**config.mk**
```make
export PLATFORM = asap7
export DESIGN_NAME = pong_game_ctrl
export DESIGN_NICKNAME = d
export VERILOG_FILES = /design/src/rtl/pong_pkg.sv /design/src/rtl/pong_btn_edge.sv /design/src/rtl/pong_game_ctrl.sv
export SDC_FILE = /design/constraint.sdc
export NUM_CORES = 1
export LEC_CHECK = 0
export ABC_AREA = 1
export BUFFER_PORTS_ARGS = -buffer_cell BUFx2_ASAP7_75t_R
export CAP_MARGIN = 10
export CELL_PAD_IN_SITES_DETAIL_PLACEMENT = 0
export CELL_PAD_IN_SITES_GLOBAL_PLACEMENT = 1
export CORE_UTILIZATION = 39
export CORNER = TC
export CTS_CLUSTER_DIAMETER = 8
export CTS_CLUSTER_SIZE = 28
export DETAILED_ROUTE_END_ITERATION = 10
export PLACE_DENSITY = 0.7
export REMOVE_ABC_BUFFERS = 1
export SLEW_MARGIN = 20
export SYNTH_ARGS = -nofsm -noshare
export SYNTH_HDL_FRONTEND = slang
export SYNTH_SLANG_ARGS = --single-unit
```
**constraint.sdc**
```tcl
# times in ps, capacitances in fF
create_clock -name clk -period 430 [get_ports clk]
set_clock_uncertainty 10 [all_clocks]
set_input_delay 107.5 -clock clk [delete_from_list [all_inputs] [get_ports clk]]
set_output_delay 107.5 -clock clk [all_outputs]
set_load 1 [all_outputs]
```
**src/rtl/pong_pkg.sv**
```systemverilog
// pong_pkg: shared state encoding, screen geometry and serve park positions.
package pong_pkg;
  typedef enum logic [1:0] {
    ST_SERVE = 2'd0,
    ST_PLAY  = 2'd1,
    ST_POINT = 2'd2,
    ST_OVER  = 2'd3
  } pong_state_t;
  localparam logic [9:0] SCREEN_H  = 10'd480;
  localparam logic [9:0] BALL_SIZE = 10'd10;
  localparam logic [9:0] SERVE_XL  = 10'd65;
  localparam logic [9:0] SERVE_XR  = 10'd575;
  localparam logic [8:0] SERVE_Y   = 9'd240;
  function automatic logic [9:0] park_x(input logic side);
    return side ? SERVE_XR : SERVE_XL;
  endfunction
endpackage

```
**src/rtl/pong_btn_edge.sv**
```systemverilog
// pong_btn_edge: one-cycle pulse on the rising edge of a level input.
module pong_btn_edge (
  input  logic clk,
  input  logic rst_n,
  input  logic lvl,
  output logic rise
);
  logic prev;
  always_ff @(posedge clk or negedge rst_n)
    if (!rst_n) prev <= 1'b0;
    else prev <= lvl;
  assign rise = lvl & ~prev;
endmodule

```
**src/rtl/pong_game_ctrl.sv**
```systemverilog
// pong_game_ctrl: ball motion, wall bounces, serve handoff, scoring and game-over sequencing.
module pong_game_ctrl
  import pong_pkg::*;
#(
  parameter logic [9:0] X_STEP       = 10'd8,
  parameter logic [9:0] Y_STEP       = 10'd4,
  parameter logic [9:0] LEFT_MISS    = 10'd16,
  parameter logic [9:0] RIGHT_MISS   = 10'd624,
  parameter int         PAUSE_FRAMES = 60,
  parameter logic [3:0] WIN_SCORE    = 4'd9
) (
  input  logic       clk,
  input  logic       rst_n,
  input  logic       frame_tick,
  input  logic       p1_srv,
  input  logic       p2_srv,
  input  logic       p1_hit,
  input  logic       p2_hit,
  output logic [9:0] ball_x,
  output logic [8:0] ball_y,
  output logic [3:0] score_p1,
  output logic [3:0] score_p2,
  output logic [1:0] state,
  output logic       serve_side
);
  localparam int CW = $clog2(PAUSE_FRAMES + 1);
  localparam logic [CW-1:0] CNT_LAST = CW'(PAUSE_FRAMES - 1);
  localparam logic [9:0] Y_MAX = SCREEN_H - BALL_SIZE;
  pong_state_t st, st_n;
  logic p1_edge, p2_edge, dx, dx_n, dy, dy_n, dx_eff, side_n, park, miss_l, miss_r;
  logic [9:0] x_n, y10, y_up, y_dn;
  logic [8:0] y_n;
  logic [3:0] s1_n, s2_n, s1_inc, s2_inc;
  logic [CW-1:0] cnt, cnt_n;
  pong_btn_edge u_p1_edge (.clk(clk), .rst_n(rst_n), .lvl(p1_srv), .rise(p1_edge));
  pong_btn_edge u_p2_edge (.clk(clk), .rst_n(rst_n), .lvl(p2_srv), .rise(p2_edge));
  assign state = st;
  always_comb begin
    dx_eff = p1_hit ? 1'b1 : p2_hit ? 1'b0 : dx;
    y10    = {1'b0, ball_y};
    y_up   = y10 - Y_STEP;
    y_dn   = y10 + Y_STEP;
    s1_inc = (score_p1 == WIN_SCORE) ? score_p1 : score_p1 + 4'd1;
    s2_inc = (score_p2 == WIN_SCORE) ? score_p2 : score_p2 + 4'd1;
    miss_l = frame_tick && !dx_eff && ball_x < LEFT_MISS + X_STEP;
    miss_r = frame_tick && dx_eff && ball_x > RIGHT_MISS - X_STEP;
    st_n   = st;
    x_n    = ball_x;
    y_n    = ball_y;
    s1_n   = score_p1;
    s2_n   = score_p2;
    side_n = serve_side;
    dx_n   = dx;
    dy_n   = dy;
    cnt_n  = cnt;
    park   = 1'b0;
    case (st)
      ST_SERVE: begin
        park = 1'b1;
        if (serve_side ? p2_edge : p1_edge) begin
          st_n = ST_PLAY;
          dx_n = ~serve_side;
        end
      end
      ST_PLAY: begin
        dx_n = dx_eff;
        if (miss_l) begin
          s2_n   = s2_inc;
          side_n = 1'b0;
          st_n   = (s2_inc == WIN_SCORE) ? ST_OVER : ST_POINT;
        end else if (miss_r) begin
          s1_n   = s1_inc;
          side_n = 1'b1;
          st_n   = (s1_inc == WIN_SCORE) ? ST_OVER : ST_POINT;
        end else if (frame_tick) begin
          x_n = dx_eff ? ball_x + X_STEP : ball_x - X_STEP;
          if (!dy && y10 < Y_STEP) begin
            y_n  = 9'd0;
            dy_n = 1'b1;
          end else if (dy && y_dn + BALL_SIZE > SCREEN_H) begin
            y_n  = Y_MAX[8:0];
            dy_n = 1'b0;
          end else y_n = dy ? y_dn[8:0] : y_up[8:0];
        end
      end
      ST_POINT: if (frame_tick) begin
        cnt_n = cnt + 1'b1;
        if (cnt == CNT_LAST) begin
          cnt_n = '0;
          st_n  = ST_SERVE;
          park  = 1'b1;
          dy_n  = ~dy;
        end
      end
      default: if (p1_edge || p2_edge) begin
        s1_n   = 4'd0;
        s2_n   = 4'd0;
        side_n = ~p1_edge;
        st_n   = ST_SERVE;
        park   = 1'b1;
        dy_n   = ~dy;
      end
    endcase
    // the vertical direction flips each time a fresh serve is set up, so rallies alternate up/down starts
    if (park) begin
      x_n = park_x(side_n);
      y_n = SERVE_Y;
    end
  end
  always_ff @(posedge clk or negedge rst_n)
    if (!rst_n) begin
      st         <= ST_SERVE;
      serve_side <= 1'b1;
      ball_x     <= SERVE_XR;
      ball_y     <= SERVE_Y;
      score_p1   <= 4'd0;
      score_p2   <= 4'd0;
      dx         <= 1'b0;
      dy         <= 1'b1;
      cnt        <= '0;
    end else begin
      st         <= st_n;
      serve_side <= side_n;
      ball_x     <= x_n;
      ball_y     <= y_n;
      score_p1   <= s1_n;
      score_p2   <= s2_n;
      dx         <= dx_n;
      dy         <= dy_n;
      cnt        <= cnt_n;
    end
endmodule

```
; ---- Yosys cells after proc, flatten, opt, wreduce, memory -nomap -nowiden
; Cells that the tools add are included.
; W data, S select, Z words.
[totals]
regBits = 40
in_bits = 7
output_inout_bits = 30
[classes]
addsub = 8
order_cmp = 4
eq_ne = 19
n_mux = 55
bitwise = 9
n_reduce_logical = 24
[op_table]
columns = cell, count
row1 = $mux W9, 8
row2 = $mux W10, 7
row3 = $mux W4, 6
row4 = $add A10 B4 Y10 const B, 2
row5 = $mux W1, 20
row6 = $ne A2 B2 Y1 const B, 10
row7 = $eq A4 B4 Y1 const B, 4
row8 = $pmux W4 S2, 2
row9 = $mux W2, 6
row10 = $add A9 B3 Y10 const B, 1
row11 = $gt A10 B10 Y1 const B, 1
row12 = $gt A10 B9 Y1 const B, 1
row13 = $lt A10 B5 Y1 const B, 1
row14 = $sub A10 B4 Y10 const B, 1
row15 = $lt A9 B3 Y1 const B, 1
row16 = $sub A9 B3 Y9 const B, 1
row17 = $add A4 B1 Y4 const B, 2
row18 = $reduce_and A4 Y1, 2
row19 = $reduce_and A8 Y1, 1
row20 = $reduce_bool A2 Y1, 4
row21 = $not A1 Y1, 7
row22 = $add A6 B1 Y6 const B, 1
row23 = $eq A6 B6 Y1 const B, 1
row24 = $logic_and A1 B1 Y1, 6
row25 = 17 further kinds, 23

; ---- Depth between registers and ports, before layout
; Gate-level depths: netlist (run 1).
[logic_depth]
depth_word = 11
depth_mapped = 13
depth_no_buf = 12

; ---- By module
; From an unflattened synthesis (run 1), not the netlist that was laid out.
[unflattened]
hier_cells = 315
area_unflattened_um2 = 40.737
[by_module_without_submodules]
columns = mod, instances, cells_per_inst, area_per_inst_um2, seq_area_each_um2
row1 = pong_game_ctrl, 1, 309, 39.599, 13.647
row2 = pong_btn_edge, 2, 3, 0.569, 0.379

; ---- Worst setup path before layout (run 1)
; No wires, ideal clock.
[synth_path]
path_kind = reg2reg
start = register ball_y[2]
end = register ball_y[5]
setup_ps = 28.1
t_arrival_ps = 361.0
path_slack_ps = 30.9
path_stages_with_launch = 13
path_buffers = 0
synth_period_minus_slack_ps = 399.1
cell_sequence = DFFASRHQNx1 -> NOR2x1 -> NAND3x1 -> NAND2x1 -> OR4x1 -> FAx1 -> AND2x2 -> AND2x2 -> AOI21x1 -> OAI21x1 -> INVx1 -> NAND2x1 -> AOI22x1
[synth_via]
elab_chain_len = 11
elab_cells_between_ends = 15
cone_classes = add/sub (3) / order compare (2) / mux (8) / reduce/logical (2)
[synth_lines]
columns = item, line
row1 = start: declaration, pong_game_ctrl.sv:20  ; output logic [8:0] ball_y,
row2 = start signal: assignment, pong_game_ctrl.sv:125  ; ball_y <= y_n;
row3 = $add A9 B3 Y10, pong_game_ctrl.sv:42  ; y_dn = y10 + Y_STEP;
row4 = $add A10 B4 Y10, pong_game_ctrl.sv:80  ; end else if (dy && y_dn + BALL_SIZE > SCREEN_H) begin
row5 = $gt A10 B9 Y1, pong_game_ctrl.sv:80
row6 = $logic_and A1 B1 Y1, pong_game_ctrl.sv:80
row7 = $mux W9, pong_game_ctrl.sv:80
row8 = $mux W9 *, pong_game_ctrl.sv:77  ; if (!dy && y10 < Y_STEP) begin
row9 = $mux W9 *, pong_game_ctrl.sv:75  ; end else if (frame_tick) begin
row10 = $mux W9 *, pong_game_ctrl.sv:71  ; end else if (miss_r) begin
row11 = $mux W9 *, pong_game_ctrl.sv:67  ; if (miss_l) begin
row12 = $mux W9 *, pong_game_ctrl.sv:57  ; case (st)
row13 = $mux W9 *, pong_game_ctrl.sv:105  ; if (park) begin
; Every way passes the cells marked *; elsewhere a longest branch is shown, timed or not. The select of a mux whose other input is x is not followed.
; A chain may end at the register's enable or synchronous reset.

; ---- Final worst setup path (run 1)
[layout_path]
start = register ball_y[3]
end = register ball_y[7]
; Same word-level chain as after synthesis.

==> results by group, run 1 <==
Synth
  • Synthesized instance count: roughly 330
  • Top cell type's share of synthesized area: 0.342
  • Ys flop type: DFFASRHQNx1
  • Mean post-synth cell area: 0.128 sq um
  • Synth cell types: 31
  • Post-synthesis register bit count: 38
  • Yosys Warn Count: 1
  • Synth top area cells: DFFASRHQNx1, NAND2x1, OAI21x1
  • Post-synth top area cell: DFFASRHQNx1
  • Synthesized cell area: about 42 sq um
  • Fraction of registers with async set/reset: 1.00
  • Register area share after synthesis: 0.342

Floorplan
  • Core box area: 106 sq um
  • Starting Density: 0.398
  • DIE AREA: 154 sq um
  • Chip width: about 12 um
  • Total I/O pin count: 37
  • Die Y: ~12 um
  • FP Rows: 38

Global route
  • Largest net degree at the start of global routing: 24
  • Total gr overflow: 0
  • GRT Overall Usage: 0.0681
  • Vias in the first global route: between 2k and 3k
  • First-pass GRT wire length: 1340 um

Layout
  • FILL cells: 596
  • Share of cells above drive strength 1: 0.242
  • Fin area: ~49 sq um
  • FF+latch area: approximately 14 sq um
  • Final Core Density: 0.462
  • Multi-input gate area: approximately 24 sq um
  • Synth-to-layout area growth: 16.0%
  • Fin nets: approximately 420
  • ANT cells: 0
  • Most frequent cells in the layout: INVx1, NAND2x1, BUFx2, DFFASRHQNx1, TIEHIx1
  • Most common cell after layout, fill and taps aside: INVx1

Drt
  • Routed length on M2: 328 um
  • Routed vias/inst: roughly 6
  • DR WL/cell: 1.68 um
  • First-pass DRT Iterations: 2
  • Iteration-0 DRC Markers: 53
  • Routed vias: just under 3k
  • # DRC: 0
  • M3 WL post-DR: 402 um
  • Post-route ant nets: 0
  • M4 routed WL: 43 um
  • Total Wirelength: around 810 um

Placed design
  • Gp weighted congestion: 0.524
  • Placed cell area: between 40 and 50 sq um
  • HPWL after DPL: 636 um
  • Port bufs: 35

Timing
  • RSZ-0062 raised after global routing: no
  • Fin crit period: 411 ps
  • Final setup vio count: 0
  • Sum Neg Setup Slack: 0 ps
  • Max Clk Rate: 2440 MHz
  • Final Max Slew Viols: 0
  • Worst Tran Pin Value: approximately 110 ps
  • Period utilization: 0.955
  • Slew headroom: 0.668
  • Final Hold Fails: 0

Clock network
  • Post-cts sizing count: 0
  • # hold bufs at CTS: 0
  • CTS tree: done
  • Insertion delay to the later sink of the worst-skew pair: 56 ps
  • Clock sink count: 38
  • Inserted Clock Buffers: 5
  • Htree depth: 2
  • Root Driver: BUFx2
  • Clock transition at the registers of the reported paths: around 39 ps
  • Clock buffer depth: 2
  • Post-CTS Setup Bufs: 0

Run status
  • Status: finished, final reports clean

Pwr
  • Leakage: around 35 nW
  • Cell area power density: approximately 15000 mW/mm^2
  • Peak VDD IR: about 0.0039 V

Setup path
  • Kind of critical path: flip-flop to flip-flop
  • Most frequent CP cell: NAND2x1
  • Buf/Inv on CP: 1
  • Critical Path RT: approximately 470 ps
  • CP endpoint kind: flip-flop
  • Slowest stage delay, CP: around 80 ps
  • Cell family with most CP delay: simple AND/OR/NAND/NOR gates
  • Startpoint Class: flip-flop
  • CP Launch Point: ball_y[3]
  • CP max FO: 6
  • Critical Path AT: 455 ps
  • Reg-to-reg startpoint: ball_y[3]
  • Slowest stage cell, crit path: DFFASRHQNx1
  • Cell breakdown of the critical path: NOR2x1 -> NAND3x1 -> NAND2x1 -> OR4x1 -> FAx1 -> AND2x2 -> NAND2x1 -> OAI21x1 -> NAND2x1 -> INVx1 -> AOI21x1 -> OAI21x1

Min path
  • Hold Crit Start: p2_srv
  • Hold WC Path Type: input pin to flip-flop

Flow run
  • MaxCap Viol Count: 0
[final timing paths]
| path | to | depth (start not counted) | slack [ps] |
|---|---|---|---|
| max | ball_y[7] | 12 | 19 |
| min | u_p2_edge.prev | 1 | 36 |
| max reg2reg | ball_y[7] | 12 | 19 |
| min reg2reg | ball_x[8] | 1 | 51 |
| max in group asynchronous | ball_x[8] | 2 | 268 |
| min in group asynchronous | ball_y[1] | 1 | 52 |
[metrics by stage]
| stage | instances | hold slack [ps] | total power, mW | setup slack [ps] |
|---|---|---|---|---|
| finish | 481 | 36.4 | 0.720 | 19.5 |
| global route | 481 | 32.3 | 0.754 | 0.939 |
| CTS | 480 | 35.6 | 0.722 | 13.7 |
| detailed placement | 473 | 52.1 | 0.656 | 15.1 |
| global placement | 473 | 51.2 | 0.655 | 24.2 |
| floorplan | 355 | 48.2 | 0.573 | 25.6 |
[logic make-up (layout without fill, tap and decap cells)]
kind of cell | Yosys count | count (layout) | synth area share
buffers and inverters | 71 | 111 | 0.0956
other | 2 | 39 | 0.00208
xor gates and xnor gates | 14 | 14 | 0.0533
AOI/OAI and AO/OA | 77 | 77 | 0.208
adders and majority gates | 4 | 4 | 0.0194
and+or+nand+nor | 122 | 122 | 0.279
DFF | 38 | 38 | 0.342
[flip-flops by register name, summed over array words and instances, names as in the netlist]
name	flops
ball_x	9
ball_y	8
cnt	6
dx	1
dy	1
score_p1	4
score_p2	4
serve_side	1
state	2
u_p1_edge.prev	1
u_p2_edge.prev	1
[area by class of cell]
cell class / count / area share
clock buffers: 7 / 0.0158
inverters: 61 / 0.0597
multi-input cells: 217 / 0.483
flip-flops and latches: 38 / 0.295
well taps: 76 / 0.0454
tie cells: 39 / 0.0349
repair buffers: 43 / 0.0665
[Yosys cell counts (5+ instances only)]
cell	number
INVx1	52
NAND2x1	47
DFFASRHQNx1	38
OAI21x1	32
NOR2x1	25
AOI21x1	16
AND2x2	14
AND3x1	14
AO21x1	14
XOR2x2	13
INVx2	6
NAND3x1	6
BUFx6f	5
OA21x2	5
OR3x1	5
[power by group]
| part | internal [mW] | switching [mW] | leakage [nW] |
|---|---|---|---|
| clock network | 0.0313 | 0.0362 | 0.955 |
| registers | 0.142 | 0.0477 | 6.42 |
| logic | 0.189 | 0.274 | 27.5 |
| total | 0.362 | 0.358 | 34.9 |
[per-layer routing]
| metal | GRT usage | share of wire | vias up |
|---|---|---|---|
| M1 | - | - | 1137 |
| M2 | 0.158 | 0.41 | 1651 |
| M3 | 0.135 | 0.50 | 103 |
| M4 | 0.0187 | 0.053 | 31 |
| M5 | 0.0223 | 0.038 | 0 |
| M6 | 0 | 0 | 0 |
| M7 | 0 | 0 | - |
Note: power is estimated with default switching activity, not from simulation.
==> run 2, diff against run 1 <==
--- a/config.mk
+++ b/config.mk
@@ -17,6 +17,7 @@
 export DETAILED_ROUTE_END_ITERATION = 10
 export PLACE_DENSITY = 0.7
 export REMOVE_ABC_BUFFERS = 1
+export SETUP_SLACK_MARGIN = 50.0
 export SLEW_MARGIN = 20
 export SYNTH_ARGS = -nofsm -noshare
 export SYNTH_HDL_FRONTEND = slang
==> run 2 against run 1 <==
Against the previous run:
- power is 3.3% higher
- combinational power is 5.4% higher
- clock-buffer cell count stayed put
- critical path depth is 1 higher
- utilization is 1.3 points higher
- register-to-register slack better by 23 ps
- sequential share of layout area is 0.78 points lower
- global-route usage is 0.074 points higher
- worst setup slack better by 23 ps
- non-clock buffer count is 12 higher
==> results by group, run 2 (synthesis results as in run 1) <==
Run status
  • Status: finished, final reports clean

Placed design
  • Port bufs: 35
  • Placed cell area: around 48 sq um
  • Placement Setup Slack: 15.1 ps
  • Post-Place Cells: between 400 and 500
  • Gp weighted congestion: ~0.52
  • HPWL after DPL: roughly 640 um

Floorplan
  • DIE AREA: between 150 and 200 sq um
  • Die Y: 12.4 um
  • FP Rows: 38
  • Total I/O pin count: 37
  • Core box area: approximately 110 sq um
  • Starting Density: 0.398
  • Chip width: 12.4 um

Timing
  • Sum Neg Setup Slack: 0 ps
  • Period utilization: 0.902
  • Final setup margin: around 42 ps
  • Fin crit period: between 300 and 400 ps
  • Max Clk Rate: between 2000 and 3000 MHz
  • RSZ-0062 raised after global routing: yes
  • Final Max Slew Viols: 0
  • Slew headroom: 0.651
  • Final Hold Fails: 0
  • Worst Tran Pin Value: 112 ps
  • Final setup vio count: 0

Setup path
  • Critical Path RT: between 400 and 500 ps
  • CP endpoint kind: flip-flop
  • CP max FO: 6
  • Critical Path AT: a little over 400 ps
  • Kind of critical path: flip-flop to flip-flop
  • Startpoint Class: flip-flop

Drt
  • Routed vias: between 2k and 3k
  • First-pass DRT Iterations: 2
  • Total Wirelength: about 800 um
  • DR WL/cell: 1.66 um
  • Iteration-0 DRC Markers: 35
  • Routed vias/inst: between 6 and 7
  • Post-route ant nets: 0
  • # DRC: 0

Global route
  • GRT Overall Usage: 0.0689
  • First-pass GRT wire length: ~1400 um
  • Largest net degree at the start of global routing: 24
  • Total gr overflow: 0
  • Vias in the first global route: approximately 2.8k

Pwr
  • Switch Pwr: 0.366 mW
  • Leakage: approximately 38 nW
  • Cell area power density: around 15000 mW/mm^2
  • Peak VDD IR: around 0.0044 V
  • Clock share of power: 0.091
  • Internal power: roughly 0.38 mW
  • Logic pwr share: 0.656
  • Sequential Power Share: 0.253
  • Switching Fraction: 0.492

Flow run
  • MaxCap Viol Count: 0

Clock network
  • Insertion delay to the later sink of the worst-skew pair: about 56 ps
  • Clock transition at the registers of the reported paths: 39 ps
  • Clock buffer depth: 2
  • # hold bufs at CTS: 0
  • Htree depth: 2
  • Root Driver: BUFx2
  • Clock sink count: 38
  • CTS tree: done
  • Inserted Clock Buffers: 5

Layout
  • Largest register FFs: 9
  • FF+latch area: ~14 sq um
  • Most frequent cells in the layout: INVx1, NAND2x1, BUFx2, DFFASRHQNx1, TIEHIx1
  • Share of cells above drive strength 1: 0.276
  • Multi-input gate area: 23.8 sq um
  • Most common cell after layout, fill and taps aside: INVx1
  • Fin area: 50.2 sq um
  • FILL cells: just under 600
  • Most flops, register: ball_x
  • Final Core Density: 0.474
  • Biggest regs: ball_x x9, ball_y x8, cnt x6
  • ANT cells: 0
  • Synth-to-layout area growth: 19.2%
  • Fin nets: 428
  • Non-Filler Instances: between 400 and 500

Min path
  • Hold WC Path Type: input pin to flip-flop
[run 2: final timing paths]
check                      startpoint              to  slack, ps  depth (start not counted)
max                         ball_y[2]              dy         42                         13
min                            p2_srv  u_p2_edge.prev         37                          1
max reg2reg                 ball_y[2]              dy         42                         13
min reg2reg                 ball_x[8]       ball_x[8]         51                          1
max in group asynchronous       rst_n       ball_x[8]        270                          2
min in group asynchronous       rst_n       ball_y[1]         52                          1
[run 2: metrics by stage]
| stage | total power, mW | hold slack (ps) |
|---|---|---|
| 2_1_floorplan | 0.573 | 48.2 |
| 3_3_place_gp | 0.655 | 51.2 |
| 3_5_place_dp | 0.656 | 52.1 |
| 4_1_cts | 0.736 | 35.6 |
| 5_1_grt | 0.778 | 32.3 |
| 6_report | 0.744 | 37.1 |
[run 2: repair_timing]
action                                  in CTS  in global routing
endpoints found under the setup margin       9                 10
pin swaps                                    8                 12
setup buffers                                7                  6
resized for setup                            4                  2
[run 2: layer usage]
metal	track usage	vias up	routed length [um]
M4	0.0187	31	48
M6	0	0	0
M3	0.137	115	411
M5	0.0223	0	31
M7	0	-	0
M2	0.159	1680	325
M1	-	1161	-
[run 2: area by class of cell]
cell class              count  area share
tie cells                  39      0.0340
well taps                  76      0.0442
repair buffers             55      0.0869
clock buffers               7      0.0154
flip-flops and latches     38       0.287
inverters                  61      0.0590
multi-input cells         217       0.474
[run 2: power by group through the flow]
stage                     registers [mW]  clock network (mW)  logic, mW
after detailed placement           0.195                   0      0.461
after global routing               0.192              0.0717      0.515
after global placement             0.194                   0      0.460
after floorplan                    0.190                   0      0.382
final                              0.188              0.0674      0.488
after CTS                          0.190              0.0683      0.478
[run 2: worst max-delay path, stage by stage, from the launching register on]
cell,delay (ps)
DFFASRHQNx1,77
NOR2x1,29
NAND3x1,26
BUFx6f,24
NOR2x2,10
INVx2,16
FAx1,43
AND2x2,27
NAND2x1,11
OAI21x1,23
NAND2x2,22
NAND3x1,26
NAND3x1,15
NAND2x1,12
==> run 3, diff against run 2 <==
--- a/config.mk
+++ b/config.mk
@@ -12,6 +12,7 @@
 export CELL_PAD_IN_SITES_GLOBAL_PLACEMENT = 1
 export CORE_UTILIZATION = 39
 export CORNER = TC
+export CTS_BUF_LIST = BUFx8_ASAP7_75t_R
 export CTS_CLUSTER_DIAMETER = 8
 export CTS_CLUSTER_SIZE = 28
 export DETAILED_ROUTE_END_ITERATION = 10
==> run 3 against run 2 <==
Against the previous run:
- utilization is 0.37 points lower
- largest cell class unchanged
- cell area fell by 0.78%
- maximum frequency grew 0.17%
==> results by group, run 3 (synthesis results as in run 1) <==
Setup path
  • Cell breakdown of the critical path: NOR2x1 -> NAND3x1 -> NAND2x1 -> OR4x1 -> FAx1 -> AND2x2 -> NAND2x1 -> OAI21x1 -> NAND2x2 -> NAND3x1 -> NAND3x1 -> NAND2x1
  • R2R depth: 12
  • Critical Path AT: about 410 ps
  • Critical Path RT: around 450 ps
  • CP endpoint kind: flip-flop
  • Kind of critical path: flip-flop to flip-flop
  • Startpoint Class: flip-flop
  • CP max FO: 6
  • Slowest stage delay, CP: roughly 70 ps
  • Slowest stage cell, crit path: DFFASRHQNx1

Timing
  • WHS: just over 50 ps
  • Period utilization: 0.900
  • Worst Tran Pin Value: between 100 and 150 ps
  • Max Clk Rate: 2580 MHz
  • Final Max Slew Viols: 0
  • Final setup vio count: 0
  • Final setup margin: roughly 43 ps
  • Slew headroom: 0.647
  • RSZ-0062 raised after global routing: yes
  • Fin crit period: approximately 390 ps
  • Sum Neg Setup Slack: 0 ps
  • Final Hold Fails: 0

Clock network
  • # hold bufs at CTS: 0
  • CTS tree: done
  • Inserted Clock Buffers: 5
  • Root Driver: BUFx8
  • Clock buffer depth: 2
  • Clock transition at the registers of the reported paths: about 16 ps
  • Htree depth: 2
  • Insertion delay to the later sink of the worst-skew pair: 49 ps
  • Clock sink count: 38

Layout
  • Fin nets: about 420
  • Most flops, register: ball_x
  • Most common cell after layout, fill and taps aside: INVx1
  • Most frequent cells in the layout: INVx1, NAND2x1, DFFASRHQNx1, TIEHIx1, BUFx2
  • Biggest regs: ball_x x9, ball_y x8, cnt x6
  • ANT cells: 0
  • Share of cells above drive strength 1: 0.265
  • Non-Filler Instances: 488
  • Largest register FFs: 9
  • Synth-to-layout area growth: 18.2%

Global route
  • GRT Overall Usage: 0.0688
  • GR peak layer: M2
  • GR M4 Demand/Resource: 0.0187
  • GR Util M3: 0.136
  • First-pass GRT wire length: around 1400 um
  • Largest net degree at the start of global routing: 24
  • Grt M2 use: 0.160
  • Vias in the first global route: 2805
  • Total gr overflow: 0

Drt
  • First-pass DRT Iterations: 2
  • Routed vias: roughly 3.0k
  • Routed vias/inst: between 6 and 7
  • Post-route ant nets: 0
  • M3 WL post-DR: between 400 and 500 um
  • Total Wirelength: between 800 and 900 um
  • Iteration-0 DRC Markers: 56
  • # DRC: 0
  • DR WL/cell: roughly 1.7 um
  • Routed length on M2: around 320 um
  • M4 routed WL: 52 um

Floorplan
  • Core box area: around 110 sq um
  • Starting Density: 0.398
  • Total I/O pin count: 37
  • DIE AREA: 154 sq um
  • Chip width: between 10 and 15 um
  • Die Y: between 10 and 15 um
  • FP Rows: 38

Placed design
  • Gp weighted congestion: about 0.52
  • Post-Place Cells: between 400 and 500
  • Placement Setup Slack: 15.1 ps
  • HPWL after DPL: roughly 640 um
  • Port bufs: 35

Min path
  • Worst hold path depth: 1
  • Hold WC Path Type: input pin to flip-flop

Pwr
  • Peak VDD IR: ~0.0042 V
  • Cell area power density: between 10000 and 15000 mW/mm^2
  • Leakage: between 30 and 40 nW

Flow run
  • MaxCap Viol Count: 0

Run status
  • Status: finished, final reports clean
run 3: cell types whose count changed in the layout (fill, tap and decap cells not counted), sizes merged:
cell	delta
BUF	-7
INV	+2
run 3: worst max-delay path, delay by kind of cell (launching register included):
kind            cells  cell delay (ps)
simple gates       10              228
flops               1               71
fa+ha+maj           1               35
compound gates      1               23
run 3: through the flow:
| step | power, mW | utilization | instance area (sq um) |
|---|---|---|---|
| floorplan | 0.573 | - | 42.6 |
| global placement | 0.655 | 0.454 | 48.0 |
| detailed placement | 0.656 | 0.454 | 48.0 |
| CTS | 0.747 | 0.469 | 49.6 |
| global route | 0.780 | 0.471 | 49.8 |
| finish | 0.745 | 0.471 | 49.8 |
run 3: area by class of cell:
type	count	area [sq um]
Fill cell	593	56.0
Tap cell	76	2.22
Inverter	61	2.96
Timing Repair Buffer	50	3.86
Clock inverter	2	0.117
Sequential cell	38	14.4
Clock buffer	5	0.875
Multi-Input combinational cell	217	23.6
Tie cell	39	1.71
run 3: per-layer routing:
layer / part of all wire / vias up
M7: 0 / -
M6: 0 / 0
M5: 0.039 / 0
M4: 0.064 / 35
M3: 0.50 / 120
M2: 0.39 / 1657
M1: - / 1151
run 3: repair_timing:
item	CTS	global route
setup endpoints to repair	9	9
resized for setup	3	1
setup buffers	6	2
gates cloned	0	0
pin swaps	8	12
run 3: report_power, final:
group	total, mW	internal (mW)	leakage [nW]	switching (mW)
combinational	0.476	0.196	29.0	0.280
sequential	0.191	0.144	6.42	0.0470
clock	0.0782	0.0408	1.30	0.0374
run 3: final timing paths:
path | from | end | slack, ps
worst max-delay path | ball_y[2] | dy | 43
worst min-delay path | p2_srv | u_p2_edge.prev | 51
worst max register to register | ball_y[2] | dy | 43
worst min register to register | ball_x[8] | ball_x[8] | 52
max in group asynchronous | rst_n | ball_x[6] | 261
min in group asynchronous | rst_n | ball_y[1] | 63
